===== config.mk =====
export PLATFORM = ihp-sg13g2
export DESIGN_NAME = controlador_irrigacao
export DESIGN_NICKNAME = d
export VERILOG_FILES = /design/src/rtl/irrigacao_pkg.sv /design/src/rtl/controlador_irrigacao_arbitro_rr.sv /design/src/rtl/controlador_irrigacao.sv
export SDC_FILE = /design/constraint.sdc
export NUM_CORES = 1
export LEC_CHECK = 0
export ABC_AREA = 1
export CORE_ASPECT_RATIO = 0.9
export CORE_MARGIN = 20
export CORE_UTILIZATION = 60
export CTS_BUF_LIST = sg13g2_buf_4 sg13g2_buf_8
export DETAILED_ROUTE_END_ITERATION = 10
export DONT_BUFFER_PORTS = 1
export GPL_ROUTABILITY_DRIVEN = 0
export PLACE_DENSITY = 0.77
export RECOVER_POWER = 50
export SLEW_MARGIN = 20
export SYNTH_ARGS = -nofsm -noshare
export SYNTH_HDL_FRONTEND = slang
export SYNTH_HIERARCHICAL = 1
export SYNTH_SLANG_ARGS = --single-unit

===== constraint.sdc =====
create_clock -name Clock -period 3.2 [get_ports Clock]
set_input_delay 0.16 -clock Clock [delete_from_list [all_inputs] [get_ports Clock]]
set_output_delay 0.16 -clock Clock [all_outputs]
set_load 0.02 [all_outputs]

===== src/rtl/irrigacao_pkg.sv =====
// Shared constants for the irrigation controller: FSM state encodings,
// error codes and the tank sensor consistency rule.
package irrigacao_pkg;

    localparam logic [2:0] ENCHENDO  = 3'd0;
    localparam logic [2:0] CHEIO     = 3'd1;
    localparam logic [2:0] IRRIGANDO = 3'd2;
    localparam logic [2:0] LIMPANDO  = 3'd4;
    localparam logic [2:0] ERRO      = 3'd5;

    localparam logic [1:0] ERR_NENHUM  = 2'd0;
    localparam logic [1:0] ERR_EXTERNO = 2'd1;
    localparam logic [1:0] ERR_SENSOR  = 2'd2;
    localparam logic [1:0] ERR_TIMEOUT = 2'd3;

    // A higher sensor may never be wet while a lower one is dry.
    function automatic logic sensor_inconsistente(input logic h, input logic m, input logic l);
        return (h & ~m) | (m & ~l) | (h & ~l);
    endfunction

endpackage


===== src/rtl/controlador_irrigacao_arbitro_rr.sv =====
// Round-robin arbiter: grants the first requester strictly above ptr,
// wrapping to the lowest requester when none is above it.
module arbitro_rr #(
    parameter int N_ZONAS = 4,
    parameter int IDX_W   = (N_ZONAS > 1) ? $clog2(N_ZONAS) : 1
) (
    input  logic [N_ZONAS-1:0] pedido,
    input  logic [IDX_W-1:0]   ptr,
    output logic [N_ZONAS-1:0] concessao,
    output logic [IDX_W-1:0]   indice,
    output logic               valido
);

    logic [N_ZONAS-1:0] mascara;
    logic [N_ZONAS-1:0] acima;
    logic [N_ZONAS-1:0] alvo;

    generate
        for (genvar gi = 0; gi < N_ZONAS; gi++) begin : g_mascara
            assign mascara[gi] = (IDX_W'(gi) > ptr);
        end
    endgenerate

    assign acima  = pedido & mascara;
    assign alvo   = (|acima) ? acima : pedido;
    assign valido = |pedido;

    // Isolate the lowest set bit of the selected request vector.
    assign concessao = alvo & (~alvo + 1'b1);

    always_comb begin
        indice = '0;
        for (int i = N_ZONAS - 1; i >= 0; i--) begin
            if (alvo[i]) begin
                indice = IDX_W'(i);
            end
        end
    end

endmodule


===== src/rtl/controlador_irrigacao.sv =====
// Multi-zone irrigation controller: tank fill, round-robin zone service,
// cleaning interval and sticky error. Optional macro: IRRIGACAO_VERIFICA_SENSOR_EN.
module controlador_irrigacao
    import irrigacao_pkg::*;
#(
    parameter int N_ZONAS          = 4,
    parameter int TEMPO_W          = 8,
    parameter int T_LIMPEZA        = 16,
    parameter int T_ENCHIMENTO_MAX = 200
) (
    input  logic               Clock,
    input  logic               Reset,
    input  logic               H,
    input  logic               M,
    input  logic               L,
    input  logic               E,
    input  logic               Rearme,
    input  logic [N_ZONAS-1:0] Pedido,
    input  logic [N_ZONAS-1:0] Modo,
    input  logic [TEMPO_W-1:0] Duracao,
    output logic               S_Enchendo,
    output logic               S_Cheio,
    output logic               S_Limpando,
    output logic               S_Erro,
    output logic               S_Aspersao,
    output logic               S_Gotejamento,
    output logic [N_ZONAS-1:0] S_Zona,
    output logic [1:0]         S_Codigo_Erro
);

    localparam int IDX_W  = (N_ZONAS > 1) ? $clog2(N_ZONAS) : 1;
    localparam int ENCH_W = $clog2(T_ENCHIMENTO_MAX + 1);
    localparam int LIMP_W = $clog2(T_LIMPEZA + 1);

    localparam logic [ENCH_W-1:0]  ENCH_LIM  = ENCH_W'(T_ENCHIMENTO_MAX - 1);
    localparam logic [LIMP_W-1:0]  LIMP_LIM  = LIMP_W'(T_LIMPEZA - 1);
    localparam logic [TEMPO_W-1:0] TIMER_UM  = TEMPO_W'(1);
    localparam logic [IDX_W-1:0]   PTR_RESET = IDX_W'(N_ZONAS - 1);

    logic [2:0]         estado_reg, estado_next;
    logic [1:0]         codigo_reg, codigo_next;
    logic [ENCH_W-1:0]  cnt_ench_reg, cnt_ench_next;
    logic [LIMP_W-1:0]  cnt_limp_reg, cnt_limp_next;
    logic [TEMPO_W-1:0] timer_reg, timer_next;
    logic [N_ZONAS-1:0] zona_reg, zona_next;
    logic               modo_reg, modo_next;
    logic [IDX_W-1:0]   ptr_reg, ptr_next;

    logic [N_ZONAS-1:0] concessao;
    logic [IDX_W-1:0]   indice;
    logic               valido;
    logic               falha_sensor;
    logic               timeout;
    logic               pedido_ativo;
    logic               irrigando;

`ifdef IRRIGACAO_VERIFICA_SENSOR_EN
    assign falha_sensor = sensor_inconsistente(H, M, L);
`else
    // Medium sensor only feeds the consistency check.
    logic unused_m;
    assign unused_m     = M;
    assign falha_sensor = 1'b0;
`endif

    arbitro_rr #(
        .N_ZONAS (N_ZONAS),
        .IDX_W   (IDX_W)
    ) u_arbitro (
        .pedido    (Pedido),
        .ptr       (ptr_reg),
        .concessao (concessao),
        .indice    (indice),
        .valido    (valido)
    );

    assign timeout      = (estado_reg == ENCHENDO) && !H && (cnt_ench_reg == ENCH_LIM);
    assign pedido_ativo = |(Pedido & zona_reg);

    always_comb begin
        estado_next = estado_reg;
        codigo_next = codigo_reg;
        timer_next  = timer_reg;
        zona_next   = zona_reg;
        modo_next   = modo_reg;
        ptr_next    = ptr_reg;

        if (estado_reg == ERRO) begin
            if (Rearme && !E && !falha_sensor) begin
                estado_next = ENCHENDO;
                codigo_next = ERR_NENHUM;
            end
        end else if (E) begin
            estado_next = ERRO;
            codigo_next = ERR_EXTERNO;
        end else if (falha_sensor) begin
            estado_next = ERRO;
            codigo_next = ERR_SENSOR;
        end else if (timeout) begin
            estado_next = ERRO;
            codigo_next = ERR_TIMEOUT;
        end else begin
            case (estado_reg)
                ENCHENDO: begin
                    if (H) begin
                        estado_next = CHEIO;
                    end
                end
                CHEIO: begin
                    if (valido) begin
                        zona_next   = concessao;
                        modo_next   = Modo[indice];
                        timer_next  = (Duracao == '0) ? TIMER_UM : Duracao;
                        ptr_next    = indice;
                        estado_next = IRRIGANDO;
                    end
                end
                IRRIGANDO: begin
                    timer_next = timer_reg - 1'b1;
                    if (timer_reg == TIMER_UM) begin
                        estado_next = LIMPANDO;
                    end else if (!pedido_ativo) begin
                        estado_next = LIMPANDO;
                    end else if (!L) begin
                        estado_next = ENCHENDO;
                    end
                end
                LIMPANDO: begin
                    if (cnt_limp_reg == LIMP_LIM) begin
                        estado_next = H ? CHEIO : ENCHENDO;
                    end
                end
                default: begin
                    estado_next = ENCHENDO;
                end
            endcase
        end
    end

    // Counters only run while their state persists; any exit or entry restarts them.
    always_comb begin
        cnt_ench_next = '0;
        cnt_limp_next = '0;
        if ((estado_reg == ENCHENDO) && (estado_next == ENCHENDO)) begin
            cnt_ench_next = cnt_ench_reg + 1'b1;
        end
        if ((estado_reg == LIMPANDO) && (estado_next == LIMPANDO)) begin
            cnt_limp_next = cnt_limp_reg + 1'b1;
        end
    end

    always_ff @(posedge Clock or posedge Reset) begin
        if (Reset) begin
            estado_reg   <= ENCHENDO;
            codigo_reg   <= ERR_NENHUM;
            cnt_ench_reg <= '0;
            cnt_limp_reg <= '0;
            timer_reg    <= '0;
            zona_reg     <= '0;
            modo_reg     <= 1'b0;
            ptr_reg      <= PTR_RESET;
        end else begin
            estado_reg   <= estado_next;
            codigo_reg   <= codigo_next;
            cnt_ench_reg <= cnt_ench_next;
            cnt_limp_reg <= cnt_limp_next;
            timer_reg    <= timer_next;
            zona_reg     <= zona_next;
            modo_reg     <= modo_next;
            ptr_reg      <= ptr_next;
        end
    end

    assign irrigando     = (estado_reg == IRRIGANDO);
    assign S_Enchendo    = (estado_reg == ENCHENDO);
    assign S_Cheio       = (estado_reg == CHEIO);
    assign S_Limpando    = (estado_reg == LIMPANDO);
    assign S_Erro        = (estado_reg == ERRO);
    assign S_Aspersao    = irrigando & modo_reg;
    assign S_Gotejamento = irrigando & ~modo_reg;
    assign S_Codigo_Erro = codigo_reg;

    generate
        for (genvar gi = 0; gi < N_ZONAS; gi++) begin : g_zona
            assign S_Zona[gi] = irrigando & zona_reg[gi];
        end
    endgenerate

endmodule

* Yosys cells after proc, flatten, opt, wreduce, memory -nomap -nowiden
Cells that the tools add are included.
Word-level totals: word-level logic and storage cells 86, flip-flop bits (word level) 33, bits in latches 0, input port bits 23, RAM bits 0, memories 0, memory bits (read-only) 0
Operators by class: equal/unequal tests 10, $mul 0, order comparisons 4, div/mod/pow operators 0, bitwise logic cells 14, add/sub/neg operators 4, shift operators 0, reductions and logical operators 18, mux-type cells 28
Operators with widths (count):
- $mux W3 | 10
- $mux W8 | 3
- $mux W2 | 8
- $pmux W8 S2 | 1
- $and A4 B4 Y4 | 3
- $pmux W3 S4 | 1
- $reduce_or A4 Y1 | 3
- $reduce_and A5 Y1 | 2
- $eq A3 B3 Y1 const B | 3
- $add A8 B1 Y8 const B | 1
- $eq A8 B1 Y1 const B | 1
- $eq A8 B8 Y1 const B | 1
- $logic_not A8 Y1 | 1
- $sub A8 B1 Y8 const B | 1
- $and A1 B1 Y1 | 6
- $logic_not A3 Y1 | 2
- $add A5 B1 Y5 const B | 1
- $eq A5 B4 Y1 const B | 1
- $logic_and A1 B1 Y1 | 5
- $mux W5 | 1
- $add A4 B1 Y4 const B | 1
- $gt A2 B2 Y1 const A | 2
- $mux W4 | 1
- $ne A2 B1 Y1 const B | 2
- other kinds (12) | 17

* Logic depth before layout (Yosys ltp)
depth in word-level cells 11, depth in mapped cells 13, mapped depth without buffers 13

* By module
Netlist, hierarchy kept.
Modules (own cells, without submodules):
- controlador_irrigacao | sequential area each 1616.6 um2, area an instance 3247.7 um2, instances 1, cells an instance 223
- arbitro_rr | sequential area each 0.0 um2, area an instance 201.4 um2, instances 1, cells an instance 22

* Worst setup path after synthesis
OpenSTA, ideal clock, no wires.
path kind reg-to-reg, from register estado_reg[0], to register zona_reg[0], data arrival time 1082 ps, cell stages (with the launch flop) 7, data required time 3078 ps, buffers on the path 1, setup time 122 ps, slack 1996 ps, path through dfrbpq_1 -> inv_1 -> nor3_1 -> nand2_1 -> nor2_1 -> buf_2 -> mux2_1
RTL lines:
- start, declared | RTL line controlador_irrigacao.sv:40 | logic [2:0] estado_reg, estado_next;
- start signal, assigned | RTL line controlador_irrigacao.sv:163 | estado_reg <= estado_next;
- $eq A3 B1 Y1
- net S_Cheio | RTL line controlador_irrigacao.sv:22 | output logic S_Cheio,
- $reduce_and A5 Y1 (no line)
- end signal, assigned | RTL line controlador_irrigacao.sv:168 | zona_reg <= zona_next;
- end, declared | RTL line controlador_irrigacao.sv:45 | logic [N_ZONAS-1:0] zona_reg, zona_next;
The timed path passes the listed nets, and every way through them passes these cells. A chain may end at the register's enable or synchronous reset.

* Final worst setup path
from register estado_reg[2], to register cnt_ench_reg[6]
RTL lines:
- $eq A3 B3 Y1
- net S_Erro | RTL line controlador_irrigacao.sv:24 | output logic S_Erro,
- $mux W3 | RTL line controlador_irrigacao.sv:88 | if (estado_reg == ERRO) begin
- $logic_not A3 Y1 | RTL line controlador_irrigacao.sv:144 | if ((estado_reg == ENCHENDO) && (estado_next == ENCHENDO)) begin
- $logic_and A1 B1 Y1 | RTL line controlador_irrigacao.sv:144
- $mux W8 | RTL line controlador_irrigacao.sv:144
- net cnt_ench_next[6] | RTL line controlador_irrigacao.sv:42 | logic [ENCH_W-1:0] cnt_ench_reg, cnt_ench_next;
- end signal, assigned | RTL line controlador_irrigacao.sv:165 | cnt_ench_reg <= cnt_ench_next;
- end, declared | RTL line controlador_irrigacao.sv:42
The timed path passes the listed nets, and every way through them passes these cells.

==> results.md <==
- CTS tree: built
- Avg Cell Area, Syn: 14.08 sq um
- Share of layout cells above drive strength 1: 0.08614
- Max-slew violation count: 0
- Wire per inst: 20.72 um
- Site Rows: 18
- Buf/Inv on CP: 1
- Effective utilization at floorplan: 0.6362
- Setup TNS: 0 ns
- Drt total wl: 5533 um
- Remaining antenna violation count: 0
- RSZ-0062 raised after global routing: no
- Core area: 5421 sq um
- CP required: 3.28 ns
- Max-fanout violation count: 0
- Layout Nets: 285
- Clock share of power: 0.158
- Non-Filler Instances: 267
- Post-CTS Setup Inserts: 0
- Die W: 119.9 um
- Register Area: between 1500 and 2000 sq um
- Hold Path Class: primary input to register
- Yosys reg bits: 33
- Slowest CP cell: nor3_1
- Internal: 0.9609 mW
- Placed insts: 251
- Pwr per Cell Area: 365.3 nW/um^2
- DRT iter0 DRCs: 37
- Post-synthesis sequential area ratio: 0.4687
- Most frequent cells in the layout: nand2_1, nor2_1, dfrbpq_1, inv_1, o21ai_1
- Switching Share: 0.2779
- Final hold violation count: 0
- Leak Pwr: 122.5 nW
- Die H: between 100 and 150 um
- Crit-path leading delay family: simple AND/OR/NAND/NOR gates
- Max frequency: 614.9 MHz
- Hold_buf cts: 0
- I/O Pins: 35
- Synth unique cells: 26
- DRC: 0
- Synthesized area: 3449 sq um
- VDD IR-drop max: 0.002799 V
- Synthesis Warnings: 4
- Final core utilization: 0.6720
- Outcome: completed
- Pre-CTS setup slack: 1.641 ns
- Clock skew: 0.003370 ns
- ANT cells: 0
- Syn Inst Count: approximately 250
- Worst-margin pin slew: 0.5430 ns
- Maximum clock path buffer count: 2
- Via density: between 5 and 6
- First drt pass iteration count: 4
- Largest net degree at the start of global routing: 9
- Design Area, Final: 3643 sq um
- Final Power: roughly 1.3 mW
- # fillers: 288
- Count of input and output buffers: 0
- Period utilization: 0.5082
- Critical Path Start Type: register
- Crit path max fanout: 8
- Clock tree sinks: 33
- Clk Tree Root Cell: buf_4
- Switching pwr: 0.3698 mW
- Die ar.: around 13,000 sq um
- Remaining Overflow, GRT: 0
- Clock latency on the worst-skew pair: 0.22 ns
- Crit path largest cell delay: around 0.44 ns
- Post-placement cell area: around 3500 sq um
- Sequential power share: 0.586
- Max-cap violations: 0
- Final setup viols: 0
- Post-CTS Resized: 0
- CP Data Arrival Time: about 1.7 ns
- CP Cell Sequence: inv_1, nor3_1, nand2_1, nand2_1, nand3_1, nor2_1
- H-tree Lvls: 3
- Syn nets: ~270
- Crit Path Class: register to register
- Most common cell on crit path: nand2_1
- Multi-input combinational cell area: roughly 1600 sq um
- Area Overhead vs Synth: 5.629%
- CTS clk-pin slew, worst paths: 0.04 ns
- Final min period: 1.626 ns
- Min setup slack post-route: roughly 1.6 ns
- Vias in the first global route: 1,579
- GR Util All Layers: 0.06147
- Combinational power share: 0.256
- CTS Buf Count: 9
- Critical Path Sink Type: register
- Most common cell after layout, fill and taps aside: nand2_1
- DPL Wire Length: 4403 um
- Slew headroom: 0.7835
- N_taps: 0
- Initial antenna violation count: 0
- Hold_ws: 0.08982 ns
- Via Count: 1,519
- First-pass GRT wire length: ~8900 um
-- worst paths after layout --
| check | slack, ns | depth (start not counted) | endpoint | from |
|---|---|---|---|---|
| worst max-delay path | 1.57 | 6 | cnt_ench_reg[6] | estado_reg[2] |
| worst min register to register | 0.29 | 1 | cnt_limp_reg[0] | cnt_limp_reg[0] |
| worst min-delay path | 0.09 | 2 | timer_reg[2] | Duracao[2] |
| worst max register to register | 1.57 | 6 | cnt_ench_reg[6] | estado_reg[2] |
| max in group asynchronous | 2.52 | 3 | cnt_ench_reg[1] | Reset |
| min in group asynchronous | 0.13 | 1 | estado_reg[0] | Reset |
-- logic make-up after synthesis --
family	Yosys count	synth area share
compound gates	35	0.09257
xor+xnor	10	0.04208
buf+inv	32	0.05681
simple gates	131	0.3188
mux	4	0.02104
flops	33	0.4687
-- cell type report --
| type | count | area share |
|---|---|---|
| Multi-Input combinational cell | 180 | 0.4452 |
| Sequential cell | 33 | 0.4437 |
| Inverter | 29 | 0.04681 |
| Clock buffer | 9 | 0.03586 |
| Timing Repair Buffer | 9 | 0.01793 |
| Clock inverter | 7 | 0.01046 |
-- Yosys cell counts --
cell type,count,share of area
a22oi_1,1,0.0031
nand3_1,8,0.021
nor4_1,1,0.0032
nor3_2,4,0.019
buf_1,1,0.0021
nor2_2,3,0.0095
nand2b_1,5,0.013
nand2_1,45,0.095
and2_1,2,0.0053
mux2_1,4,0.021
nor2b_1,9,0.024
inv_2,1,0.0021
nor2b_2,1,0.0037
nor2_1,34,0.072
nor3_1,12,0.032
inv_4,2,0.0063
a21oi_1,9,0.024
xor2_1,2,0.0084
nand3b_1,1,0.0037
nand4_1,1,0.0032
o21ai_1,25,0.066
dfrbpq_1,33,0.47
xnor2_1,8,0.034
buf_2,2,0.0053
inv_1,26,0.041
nand2_2,5,0.016
-- layer usage --
| metal | share of wire | vias to the layer above | GRT usage | routed length, um |
|---|---|---|---|---|
| Metal1 | - | 848 | - | - |
| Metal2 | 0.53 | 662 | 0.1434 | 2908 |
| Metal3 | 0.47 | 9 | 0.1067 | 2578 |
| Metal4 | 0.0083 | 0 | 0 | 46 |
| Metal5 | 0 | - | 0 | 0 |
-- worst register-to-register path, stage by stage, from the launching register on --
cell and delay [ns]:
dfrbpq_1 0.23, inv_1 0.06, nor3_1 0.44, nand2_1 0.21, nand2_1 0.13, nand3_1 0.29
nor2_1 0.13
-- power by group through the flow --
stage / registers [mW] / logic (mW) / clock network [mW]
finish: 0.780 / 0.340 / 0.211
global route: 0.791 / 0.385 / 0.236
CTS: 0.783 / 0.345 / 0.216
detailed placement: 0.791 / 0.343 / 0
global placement: 0.788 / 0.337 / 0
floorplan: 0.774 / 0.290 / 0
Note: power is estimated with default switching activity, not from simulation.
